==> config.mk <==
export PLATFORM = asap7
export DESIGN_NAME = ad_unpack
export DESIGN_NICKNAME = d
export VERILOG_FILES = /design/src/rtl/ad_pkg.sv /design/src/rtl/ad_byte_shifter.sv /design/src/rtl/ad_unpack.sv
export SDC_FILE = /design/constraint.sdc
export NUM_CORES = 1
export LEC_CHECK = 0
export BUFFER_PORTS_ARGS = -buffer_cell BUFx4_ASAP7_75t_R
export CAP_MARGIN = 10
export CORE_ASPECT_RATIO = 0.5
export CORE_MARGIN = 2
export CORE_UTILIZATION = 44
export CORNER = BC
export CTS_CLUSTER_SIZE = 40
export DETAILED_ROUTE_END_ITERATION = 8
export PLACE_DENSITY = 0.67
export SYNTH_ARGS = -nofsm -noshare
export SYNTH_HDL_FRONTEND = slang
export SYNTH_SLANG_ARGS = --single-unit
==> constraint.sdc <==
# times in ps, capacitances in fF
create_clock -name CLK -period 190 [get_ports CLK]
set_input_delay 9.5 -clock CLK [delete_from_list [all_inputs] [get_ports CLK]]
set_output_delay 9.5 -clock CLK [all_outputs]
set_load 2 [all_outputs]
==> src/rtl/ad_pkg.sv <==
// Shared constants and state encoding for the A/D capture drain path (ad_unpack).
package ad_pkg;

  localparam int AD_WORD_W         = 128;
  localparam int AD_BYTE_W         = 8;
  localparam int AD_BYTES_PER_WORD = AD_WORD_W / AD_BYTE_W;

  typedef enum logic [1:0] {
    IDLE  = 2'd0,
    FETCH = 2'd1,
    SHIFT = 2'd2
  } ad_state_e;

endpackage

==> src/rtl/ad_byte_shifter.sv <==
// Holds one packed FIFO word and presents it MSB byte first, tracking the byte index.
module ad_byte_shifter
  import ad_pkg::*;
#(
  parameter int WORD_W = AD_WORD_W,
  parameter int BYTE_W = AD_BYTE_W
) (
  input  logic              CLK,
  input  logic              RST,
  input  logic              load,
  input  logic              shift,
  input  logic [WORD_W-1:0] load_data,
  output logic [BYTE_W-1:0] byte_out,
  output logic              last
);

  localparam int N     = WORD_W / BYTE_W;
  localparam int IDX_W = $clog2(N);
  localparam logic [IDX_W-1:0] LAST_IDX = IDX_W'(N - 1);

  logic [WORD_W-1:0] shreg;
  logic [IDX_W-1:0]  idx;

  // Load wins over shift; the index wraps naturally after the final byte.
  always_ff @(posedge CLK) begin
    if (RST) begin
      shreg <= '0;
      idx   <= '0;
    end else if (load) begin
      shreg <= load_data;
      idx   <= '0;
    end else if (shift) begin
      shreg <= shreg << BYTE_W;
      idx   <= idx + IDX_W'(1);
    end
  end

  assign byte_out = shreg[WORD_W-1 -: BYTE_W];
  assign last     = (idx == LAST_IDX);

endmodule

==> src/rtl/ad_unpack.sv <==
// Drains 128-bit packed sample words from the capture FIFO into a valid/ready byte stream.
// Build option AD_UNPACK_STATS_EN adds word_count and stall_count outputs.
module ad_unpack
  import ad_pkg::*;
#(
  parameter int WORD_W = AD_WORD_W,
  parameter int BYTE_W = AD_BYTE_W
) (
  input  logic              CLK,
  input  logic              RST,
  input  logic [WORD_W-1:0] fifo_dout,
  input  logic              fifo_empty,
  output logic              fifo_rd_en,
  output logic [BYTE_W-1:0] out_data,
  output logic              out_valid,
  input  logic              out_ready,
  output logic              out_last,
  output logic              busy
`ifdef AD_UNPACK_STATS_EN
  ,
  output logic [31:0]       word_count,
  output logic [31:0]       stall_count
`endif
);

  ad_state_e   state;
  ad_state_e   state_nxt;
  logic        load;
  logic        hs;
  logic        sh_last;

  always_ff @(posedge CLK) begin
    if (RST) state <= IDLE;
    else     state <= state_nxt;
  end

  // fifo_rd_en is decoded only in IDLE, so at most one word is ever in flight.
  always_comb begin
    state_nxt  = state;
    fifo_rd_en = 1'b0;
    load       = 1'b0;
    out_valid  = 1'b0;
    unique case (state)
      IDLE: begin
        fifo_rd_en = !fifo_empty;
        if (!fifo_empty) state_nxt = FETCH;
      end
      FETCH: begin
        load      = 1'b1;
        state_nxt = SHIFT;
      end
      SHIFT: begin
        out_valid = 1'b1;
        if (out_ready && sh_last) state_nxt = IDLE;
      end
      default: state_nxt = IDLE;
    endcase
  end

  assign hs       = out_valid && out_ready;
  assign out_last = (state == SHIFT) && sh_last;
  assign busy     = (state != IDLE);

  ad_byte_shifter #(
    .WORD_W (WORD_W),
    .BYTE_W (BYTE_W)
  ) u_shifter (
    .CLK       (CLK),
    .RST       (RST),
    .load      (load),
    .shift     (hs),
    .load_data (fifo_dout),
    .byte_out  (out_data),
    .last      (sh_last)
  );

`ifdef AD_UNPACK_STATS_EN
  // Free-running counters; they wrap rather than saturate.
  always_ff @(posedge CLK) begin
    if (RST) begin
      word_count  <= '0;
      stall_count <= '0;
    end else begin
      if (hs && sh_last)           word_count  <= word_count + 32'd1;
      if (out_valid && !out_ready) stall_count <= stall_count + 32'd1;
    end
  end
`endif

endmodule

==> results of run 1 <==
worst max path at each step:
stage | slack [ps] | depth (start not counted) | endpoint | startpoint
floorplan | 31 | 7 | u_shifter.shreg[17] | state[1]
global placement | 11 | 5 | u_shifter.idx[3] | state[0]
detailed placement | 12 | 5 | u_shifter.shreg[57] | state[1]
CTS | 0.3 | 4 | out_last | state[1]
global route | -4 | 6 | u_shifter.shreg[73] | state[1]
finish | 0.2 | 7 | u_shifter.shreg[26] | state[1]
layout make-up:
class	instances	area share, %
Multi-Input combinational cell	405	31.4
Sequential cell	134	26.3
Clock buffer	31	3.40
Timing Repair Buffer	596	33.4
Tap cell	76	1.49
Inverter	134	3.96
power groups by stage:
stage                     combinational [W]  clock (W)  sequential (W)
after global placement             0.000464          0         0.00122
final                              0.000659    0.00111         0.00119
after global routing               0.000686    0.00116         0.00119
after detailed placement           0.000466          0         0.00122
after floorplan                    0.000339          0         0.00121
after CTS                          0.000553    0.00112         0.00118
state kept, by name, indices dropped and copies added, names as in the netlist:
register         count
u_shifter.idx        4
state                2
u_shifter.shreg    128
layer usage:
layer  vias up  track usage, %  part of all wire, %
M2        4617            16.1                   37
M5           0            4.71                  7.8
M4         138            2.56                  6.7
M3         418            13.4                   48
M6           0               0                    0
M7           -               0                    0
M1        3636               -                    -
worst register-to-register path: stages, from the launching register on:
cell	delay (ps)
DFFHQNx2	51
INVx2	11
AND3x4	33
BUFx6f	33
AOI22x1	16
BUFx2	16
AOI21x1	7
BUFx2	15
through the flow:
| step | total power [W] | setup slack, ps | TNS (ps) | instance area (um2) | utilization [%] |
|---|---|---|---|---|---|
| after detailed placement | 0.00168 | 11.7 | 0 | 113 | 51.8 |
| after global routing | 0.00303 | -3.91 | -39.3 | 149 | 68.4 |
| after CTS | 0.00286 | 0.260 | 0 | 132 | 60.8 |
| after floorplan | 0.00155 | 30.8 | 0 | 99.6 | - |
| final | 0.00296 | 0.229 | 0 | 149 | 68.4 |
| after global placement | 0.00168 | 10.7 | 0 | 113 | 51.8 |
timing repair:
action                                 4_1_cts  5_1_grt
resized for setup                            0        7
setup endpoints to repair                    1       40
pin swaps                                    1        2
setup buffers                                4        4
endpoints found under the hold margin      131       88
hold buffers                               193      219
logic make-up (layout without fill, tap and decap cells):
kind of cell,after synthesis,in the layout,synth area share [%]
DFF,134,134,39.2
buffers and inverters,213,761,14.0
and+or+nand+nor,150,150,13.3
AOI/OAI and AO/OA,253,253,33.1
xor gates and xnor gates,2,2,0.322
Yosys cell counts (2+ instances only):
cell type | n | share of area (%)
DFFHQNx1 | 134 | 39
INVx1 | 132 | 5.8
OR3x1 | 130 | 11
AOI21x1 | 128 | 15
AOI22x1 | 120 | 18
BUFx2 | 39 | 2.9
BUFx6f | 23 | 3.4
BUFx3 | 14 | 1.2
NAND2x1 | 9 | 0.79
AND2x2 | 4 | 0.35
BUFx12f | 2 | 0.53
INVx2 | 2 | 0.12
NOR2x1 | 2 | 0.18
OA21x2 | 2 | 0.21
OAI21x1 | 2 | 0.23
==> flow_metrics.env, run 1 <==
export IMPL_status="finished, final reports clean"
export IMPL_htreeDepth=4
export IMPL_slew_viol_final=0
export IMPL_grt_pass1_vias=7493
export IMPL_worstReg2RegEnd="u_shifter.shreg[26]"
export IMPL_cts_clk_slew_worst_paths_ps=11
export IMPL_clock_root_buffer="BUFx4"
export IMPL_p_sw_share_pct=25.6
export IMPL_drc=0
export IMPL_period_share_pct=99.9
export IMPL_cts_sinks=134
export IMPL_cp_top_family="buffers and inverters"
export IMPL_vias=8809
export IMPL_fillers=1027
export IMPL_syn_nets=884
export IMPL_critPathMostFrequentCell="BUFx2"
export IMPL_end_kind="register"
export IMPL_cap_violations=0
export IMPL_synthDistinctLibCells=24
export IMPL_rrSetupSlack_ps=0.2
export IMPL_finalHoldViolations=0
export IMPL_crit_type="reg -> reg"
export IMPL_avgSynthCellArea_um2=0.132
export IMPL_firstDrtPassIters=4
export IMPL_place_hpwl_um=1560
export IMPL_insertion_delay_ps=62
export IMPL_seq_area_frac_synth_pct=39.2
export IMPL_cp_slowest_stage_delay_ps=51
export IMPL_m4WireLength_um=171
export IMPL_syn_to_final_growth_pct=49.3
export IMPL_timing_slew_headroom_pct=72.5
export IMPL_hold_path_depth=6
export IMPL_max_freq_mhz=5270
export IMPL_final_cell_mix="416 x BUFx2, 143 x BUFx4, 132 x INVx1, 132 x DFFHQNx1, 130 x OR3x1"
export IMPL_crit_arrival_ps=244
export IMPL_tightest_slew_ps=88.1
export IMPL_powerDensity_nw_per_um2=19900
export IMPL_power_switching_w=0.000756
export IMPL_pwr_share_seq_pct=40.1
export IMPL_start_kind="register"
export IMPL_cts_path_max_buffers=2
export IMPL_globalRoute_totalOverflow=0
export IMPL_clkPwrFrac_pct=37.6
export IMPL_hold_end="u_shifter.shreg[47]"
export IMPL_syn_area_um2=99.6
export IMPL_hp_start="fifo_dout[47]"
export IMPL_cts_buffers=17
export IMPL_start_util_pct=45.8
export IMPL_cp_num_buf_inv=4
export IMPL_fin_skew_ps=4.11
export IMPL_postSynthCellCount=752
export IMPL_regArea_um2=39.1
export IMPL_drive_gt1_share_pct=49.4
export IMPL_vias_per_cell=6.40
export IMPL_core_um2=217
export IMPL_tritoncts="built"
export IMPL_globalRouteTotalUtil_pct=7.44
export IMPL_rr_startpoint="state[1]"
export IMPL_multi_input_area_um2=46.7
export IMPL_die_area_um2=370
export IMPL_dr_wl_m3_um=1210
export IMPL_setup_viol=0
export IMPL_p_int_w=0.00220
export IMPL_p_comb_share_pct=22.3
export IMPL_cellLeakagePower_nw=100
export IMPL_ant_nets=0
export IMPL_fin_cells=1376
export IMPL_async_flop_share_pct=0
export IMPL_synthFlopType="DFFHQNx1"
export IMPL_port_buffers=143
export IMPL_r2r_cells=7
export IMPL_hold_ws_ps=1.74
export IMPL_wl_um=2530
export IMPL_rsz0062_at_grt="true"
export IMPL_grt_pass1_wl_um=3610
export IMPL_ys_warnings_count=1
export IMPL_vdd_drop_max_v=0.00912
export IMPL_mostFrequentLayoutCell="BUFx2"
export IMPL_hp_class="in -> reg"
export IMPL_num_antenna_cells=0
export IMPL_die_h_um=14.6
export IMPL_rows=38
export IMPL_gp_congestion=0.536
export IMPL_grt_max_degree=34
export IMPL_ys_ff_latch=134
export IMPL_fin_nets=1420
export IMPL_drt_m2_wl_um=950
export IMPL_io_pins=144
export IMPL_dpl_cell_count=925
export IMPL_fin_crit_ps=190
export IMPL_crit_chain="INVx2, AND3x4, BUFx6f, AOI22x1, BUFx2, AOI21x1, BUFx2"
export IMPL_wl_per_cell_um=1.84
export IMPL_slowest_stage="DFFHQNx2"
export IMPL_first_iter_violations=207
export IMPL_worstPathRequired_ps=244
export IMPL_die_x_um=25.3
export IMPL_crit_fanout=20
(Power assumes the default switching activity.)
==> inputs of run 2 (changes only) <==
--- a/config.mk
+++ b/config.mk
@@ -6,14 +6,17 @@
 export NUM_CORES = 1
 export LEC_CHECK = 0
 export BUFFER_PORTS_ARGS = -buffer_cell BUFx4_ASAP7_75t_R
-export CAP_MARGIN = 10
+export CAP_MARGIN = 15
 export CORE_ASPECT_RATIO = 0.5
 export CORE_MARGIN = 2
 export CORE_UTILIZATION = 44
 export CORNER = BC
 export CTS_CLUSTER_SIZE = 40
 export DETAILED_ROUTE_END_ITERATION = 8
+export MAX_ROUTING_LAYER = M5
 export PLACE_DENSITY = 0.67
 export SYNTH_ARGS = -nofsm -noshare
 export SYNTH_HDL_FRONTEND = slang
+export SYNTH_HIERARCHICAL = 1
+export SYNTH_MINIMUM_KEEP_SIZE = 0
 export SYNTH_SLANG_ARGS = --single-unit
==> run 2 against run 1 <==
Clock power rose by 6%. Critical endpoint is now out_last. Worst setup slack better by 1.1 ps. Final cell count rose by 4.1%. Highest routed layer unchanged. Power up 3.0%. Worst hold slack improved by 1.5 ps. Non-clock buffer count fell by 2. Utilization rose by 0.76 points. First-iteration DRC count is 49% higher. Sequential share of layout area about the same. Synthesized cell count rose by 7.4%.
==> flow_metrics.env, run 2 <==
export IMPL_fin_cells=1432
export IMPL_drc=0
export IMPL_ys_warnings_count=33
export IMPL_place_hpwl_um=1650
export IMPL_synth_top_area_cell="DFFHQNx1"
export IMPL_wl_um=2550
export IMPL_slew_viol_final=0
export IMPL_period_share_pct=99.3
export IMPL_powerDensity_nw_per_um2=20500
export IMPL_final_cell_mix="401 x BUFx2, 143 x BUFx4, 133 x DFFHQNx1"
export IMPL_num_antenna_cells=0
export IMPL_dpl_cell_count=995
export IMPL_mostFrequentLayoutCell="BUFx2"
export IMPL_multi_input_area_um2=48.7
export IMPL_reg_largest_list="u_shifter/shreg (128), u_shifter/idx (4), state (2)"
export IMPL_largest_reg_flops=128
export IMPL_syn_nets=940
export IMPL_vias=9003
export IMPL_cts_path_max_buffers=2
export IMPL_cellLeakagePower_nw=107
export IMPL_grt_pass1_wl_um=3620
export IMPL_insertion_delay_ps=63
export IMPL_fin_skew_ps=4.34
export IMPL_globalRouteTotalUtil_pct=10.1
export IMPL_synthDistinctLibCells=23
export IMPL_gp_congestion=0.619
export IMPL_hp_class="in -> reg"
export IMPL_fin_crit_ps=189
export IMPL_vias_per_cell=6.29
export IMPL_avgSynthCellArea_um2=0.120
export IMPL_tightest_slew_ps=96.3
export IMPL_cap_violations=0
export IMPL_postSynthCellCount=808
export IMPL_io_pins=144
export IMPL_start_util_pct=45.2
export IMPL_cts_buffers=17
export IMPL_grt_max_degree=51
export IMPL_synth_area_leaders="DFFHQNx1 40%, AND3x1 10%, AO21x1 10%"
export IMPL_synthFlopType="DFFHQNx1"
export IMPL_fin_setup_tns_ps=0
export IMPL_rsz0062_at_grt="true"
export IMPL_start_kind="register"
export IMPL_timing_slew_headroom_pct=69.9
export IMPL_drive_gt1_share_pct=56.4
export IMPL_first_iter_violations=309
export IMPL_top_register="u_shifter/shreg"
export IMPL_yosysMostFrequentCell="DFFHQNx1"
export IMPL_die_h_um=14.5
export IMPL_fillers=1076
export IMPL_max_freq_mhz=5300
export IMPL_htreeDepth=4
export IMPL_finalHoldViolations=0
export IMPL_wl_per_cell_um=1.78
export IMPL_tritoncts="built"
export IMPL_final_util_pct=69.2
export IMPL_crit_type="reg -> out"
export IMPL_ant_nets=0
export IMPL_netlist_top_cells_count="134 x DFFHQNx1, 116 x AND3x1, 111 x AO21x1, 81 x NAND2x1, 67 x INVx1"
export IMPL_crit_arrival_ps=179
export IMPL_rows=38
export IMPL_dr_wl_m3_um=1140
export IMPL_cts_clk_slew_worst_paths_ps=11
export IMPL_async_flop_share_pct=0
export IMPL_ys_ff_latch=134
export IMPL_end_kind="output pin"
export IMPL_core_um2=214
export IMPL_m4WireLength_um=216
export IMPL_port_buffers=143
export IMPL_seq_area_frac_synth_pct=40.3
export IMPL_status="finished, final reports clean"
export IMPL_regArea_um2=39.1
export IMPL_crit_fanout=2
export IMPL_cts_sinks=134
export IMPL_drt_m2_wl_um=985
export IMPL_globalRoute_totalOverflow=0
export IMPL_worstPathRequired_ps=181
export IMPL_die_area_um2=362
export IMPL_die_x_um=25.0
export IMPL_clock_root_buffer="BUFx4"
export IMPL_setup_viol=0
export IMPL_firstDrtPassIters=4
export IMPL_fin_nets=1475
export IMPL_syn_area_um2=96.9
export IMPL_grt_pass1_vias=7603
export IMPL_syn_to_final_growth_pct=53.1
export IMPL_fin_total_pwr_w=0.00304
export IMPL_vdd_drop_max_v=0.00877
export IMPL_synth_top_cell_area_share_pct=40.3
==> run 2: final timing paths <==
kind                           to  slack, ps            startpoint  cells past startpoint
min          u_shifter/shreg[116]          3        fifo_dout[116]                      5
max                      out_last          1      u_shifter/idx[0]                      4
max reg2reg   u_shifter/shreg[28]          5              state[1]                      7
min reg2reg  u_shifter/shreg[110]         47  u_shifter/shreg[102]                      2
==> run 2: routing by layer <==
metal  part of all wire (%)  vias to the layer above  GRT usage [%]
M4                      8.5                      133           2.66
M2                       39                     4610           18.0
M5                      8.0                        0           5.03
M1                        -                     3750              -
M3                       45                      510           12.8
M6                        0                        0              -
M7                        0                        -              -
==> run 2: power by group <==
group	switching (W)	internal (W)	leakage (nW)	total, W
Combinational	0.000250	0.000392	80.3	0.000642
Clock	0.000441	0.000742	4.97	0.00118
Sequential	0.0000404	0.00118	22.0	0.00122
Total	0.000731	0.00231	107	0.00304
==> run 2: through the flow <==
step           worst slack (ps)  hold slack (ps)  area (um2)
3_5_place_dp               7.80             31.1         113
3_3_place_gp               9.07             30.9         113
4_1_cts                  -0.768            -35.6         134
2_1_floorplan             -1.60             12.4        96.9
6_report                   1.29             3.24         148
5_1_grt                   -5.41           -0.122         148
==> run 2: final cells by class <==
cell class                 count  area share [%]
inverter                      70            2.09
clock buffer                  28            3.48
sequential                   134            26.3
clock inverter                 4           0.197
tap                           76            1.49
multi-input combinational    526            32.8
timing repair buffer         594            33.6
==> run 2: what timing repair did <==
action                                  in CTS  in global routing
hold endpoints to repair                   130                 71
endpoints found under the setup margin       1                 17
resized for setup                            3                  0
setup buffers                                4                  1
hold buffers                               209                191
pin swaps                                    1                  1
gates cloned                                 0                  0
==> run 2: cells by family (layout without fill, tap and decap cells) <==
| logic type | after synthesis | after routing | synth area share [%] |
|---|---|---|---|
| buffers and inverters | 148 | 696 | 9.54 |
| flip-flops | 134 | 134 | 40.3 |
| AND/OR/NAND/NOR | 334 | 334 | 30.3 |
| AO/OA/AOI/OAI | 192 | 192 | 19.8 |
==> run 2: worst max-delay path, stage by stage, from the launching register on <==
cell	delay, ps
DFFHQNx2	43
OR3x2	27
NOR2x1	10
AND3x1	21
BUFx4f	14
==> inputs of run 3 (changes only) <==
==> constraint.sdc (replaced) <==
# times in ps, capacitances in fF
create_clock -name CLK -period 190 [get_ports CLK]
set_input_delay 0 -clock CLK [delete_from_list [all_inputs] [get_ports CLK]]
set_output_delay 0 -clock CLK [all_outputs]
set_load 2 [all_outputs]
==> run 3 against run 2 <==
The run now ends with negative setup slack unresolved. Largest cell class unchanged. Highest routed layer unchanged. Sequential cell count unchanged. Clock power down 6%. Critical path type is now reg -> reg. First-iteration DRC count down 29%. Combinational power up 4.8%. Fmax down 1.9%.
==> flow_metrics.env, run 3 (synthesis results as in run 2) <==
export IMPL_slowest_stage="DFFHQNx1"
export IMPL_grt_pass1_wl_um=3650
export IMPL_gp_congestion=0.586
export IMPL_cap_violations=0
export IMPL_cts_buffers=17
export IMPL_violations="negative setup slack"
export IMPL_drive_gt1_share_pct=57.8
export IMPL_tritoncts="built"
export IMPL_m4WireLength_um=205
export IMPL_fin_ws_ps=-2.41
export IMPL_grt_max_degree=49
export IMPL_start_util_pct=45.2
export IMPL_vias=9363
export IMPL_rows=38
export IMPL_r2r_cells=6
export IMPL_hold_path_depth=6
export IMPL_top_register="u_shifter/shreg"
export IMPL_regArea_um2=39.1
export IMPL_grt_pass1_vias=7665
export IMPL_crit_fanout=37
export IMPL_mostFrequentLayoutCell="BUFx2"
export IMPL_die_h_um=14.5
export IMPL_num_antenna_cells=0
export IMPL_tightest_slew_ps=90.5
export IMPL_rrSetupSlack_ps=-2
export IMPL_worstReg2RegEnd="u_shifter/shreg[57]"
export IMPL_dr_wl_m3_um=1230
export IMPL_hp_start="fifo_dout[96]"
export IMPL_first_iter_violations=219
export IMPL_period_share_pct=101
export IMPL_firstDrtPassIters=4
export IMPL_syn_to_final_growth_pct=57.4
export IMPL_m2_usage_pct=17.8
export IMPL_drt_m2_wl_um=1020
export IMPL_use_m4_pct=2.81
export IMPL_max_freq_mhz=5200
export IMPL_end_kind="register"
export IMPL_crit_arrival_ps=244
export IMPL_cts_clk_slew_worst_paths_ps=11
export IMPL_hold_end="u_shifter/shreg[96]"
export IMPL_cts_path_max_buffers=2
export IMPL_fin_crit_ps=192
export IMPL_vias_per_cell=6.36
export IMPL_fillers=1009
export IMPL_setup_viol=8
export IMPL_port_buffers=143
export IMPL_die_x_um=25.0
export IMPL_rsz0062_at_grt="true"
export IMPL_cellLeakagePower_nw=112
export IMPL_powerDensity_nw_per_um2=19700
export IMPL_fin_total_pwr_w=0.00300
export IMPL_m3_usage_pct=13.6
export IMPL_place_hpwl_um=1610
export IMPL_timing_slew_headroom_pct=71.7
export IMPL_ant_nets=0
export IMPL_fin_setup_tns_ps=-12.0
export IMPL_globalRouteTotalUtil_pct=10.2
export IMPL_fin_skew_ps=3.19
export IMPL_io_pins=144
export IMPL_drc=0
export IMPL_htreeDepth=4
export IMPL_wl_per_cell_um=1.81
export IMPL_crit_chain="INVx1, AND3x4, BUFx10, NAND2x1, OA211x2, OR2x2"
export IMPL_cp_slowest_stage_delay_ps=42
export IMPL_cp_num_buf_inv=2
export IMPL_hp_class="in -> reg"
export IMPL_insertion_delay_ps=62
export IMPL_multi_input_area_um2=48.8
export IMPL_start_kind="register"
export IMPL_fin_nets=1518
export IMPL_slew_viol_final=0
export IMPL_die_area_um2=362
export IMPL_rr_startpoint="state[1]"
export IMPL_top_usage_layer="M2"
export IMPL_cts_sinks=134
export IMPL_core_um2=214
export IMPL_status="finished with violations"
export IMPL_wl_um=2670
export IMPL_reg_largest_list="u_shifter/shreg (128), u_shifter/idx (4), state (2)"
export IMPL_crit_type="reg -> reg"
export IMPL_largest_reg_flops=128
export IMPL_cp_top_family="simple AND/OR/NAND/NOR gates"
export IMPL_finalHoldViolations=0
export IMPL_clock_root_buffer="BUFx4"
export IMPL_worstPathRequired_ps=242
export IMPL_final_cell_mix="444 x BUFx2, 145 x BUFx4, 133 x DFFHQNx1"
export IMPL_vdd_drop_max_v=0.00713
export IMPL_globalRoute_totalOverflow=0
## run 3: changes by cell type in the layout (fill, tap and decap cells not counted)
cell / delta
BUFx4: +2
BUFx3: +5
INVx3: -3
NOR2x2: +2
BUFx2: +43
BUFx6f: -17
BUFx12f: +9
BUFx10: +3
BUFx12: +1
NOR2x1: -2
BUFx4f: -2
## run 3: metrics by stage
stage	util [%]	hold slack (ps)	setup slack (ps)	std cells	cell area [um2]
finish	71.1	2.77	-2.41	1473	153
CTS	62.1	-44.5	1.13	1229	133
detailed placement	52.7	21.5	8.74	990	113
floorplan	-	2.94	-1.60	808	96.9
global placement	52.7	21.4	10.7	990	113
global route	71.1	-0.139	-4.55	1473	153
## run 3: how the worst max path moves through the flow
stage | start | endpoint | slack (ps) | depth (start not counted)
4_1_cts | u_shifter/idx[1] | out_last | 1 | 4
6_report | state[1] | u_shifter/shreg[57] | -2 | 6
3_3_place_gp | state[1] | u_shifter/shreg[44] | 11 | 7
5_1_grt | state[1] | u_shifter/shreg[97] | -5 | 7
3_5_place_dp | state[1] | u_shifter/shreg[47] | 9 | 7
2_1_floorplan | state[1] | u_shifter/shreg[104] | -2 | 7
## run 3: timing repair
item / in CTS / in global routing
hold buffers: 207 / 235
resized for setup: 2 / 21
pin swaps: 1 / 10
gates cloned: 0 / 2
setup buffers: 2 / 7
endpoints found under the setup margin: 1 / 31
hold endpoints to repair: 130 / 88
## run 3: worst min-delay path: stages
cell	delay, ps
BUFx2	11
BUFx4	17
BUFx2	13
AND3x1	10
BUFx2	12
AO21x1	12
## run 3: power by group
part           leakage (nW)  switching (W)  internal, W  total [W]
clock                  4.51       0.000421     0.000688    0.00111
sequential             22.0      0.0000409      0.00118    0.00122
combinational          85.0       0.000259     0.000414   0.000673
## run 3: layout make-up
cell class / instances / area share [%]
timing repair buffer: 637 / 35.6
multi-input combinational: 526 / 32.0
sequential: 134 / 25.6
clock buffer: 29 / 3.21
inverter: 70 / 2.04
tap: 76 / 1.45
clock inverter: 1 / 0.0478
## run 3: routing by layer
layer / vias to the layer above / part of all wire (%)
M3: 531 / 46
M4: 121 / 7.7
M2: 4877 / 38
M5: 0 / 7.8
M7: - / 0
M6: 0 / 0
M1: 3834 / -
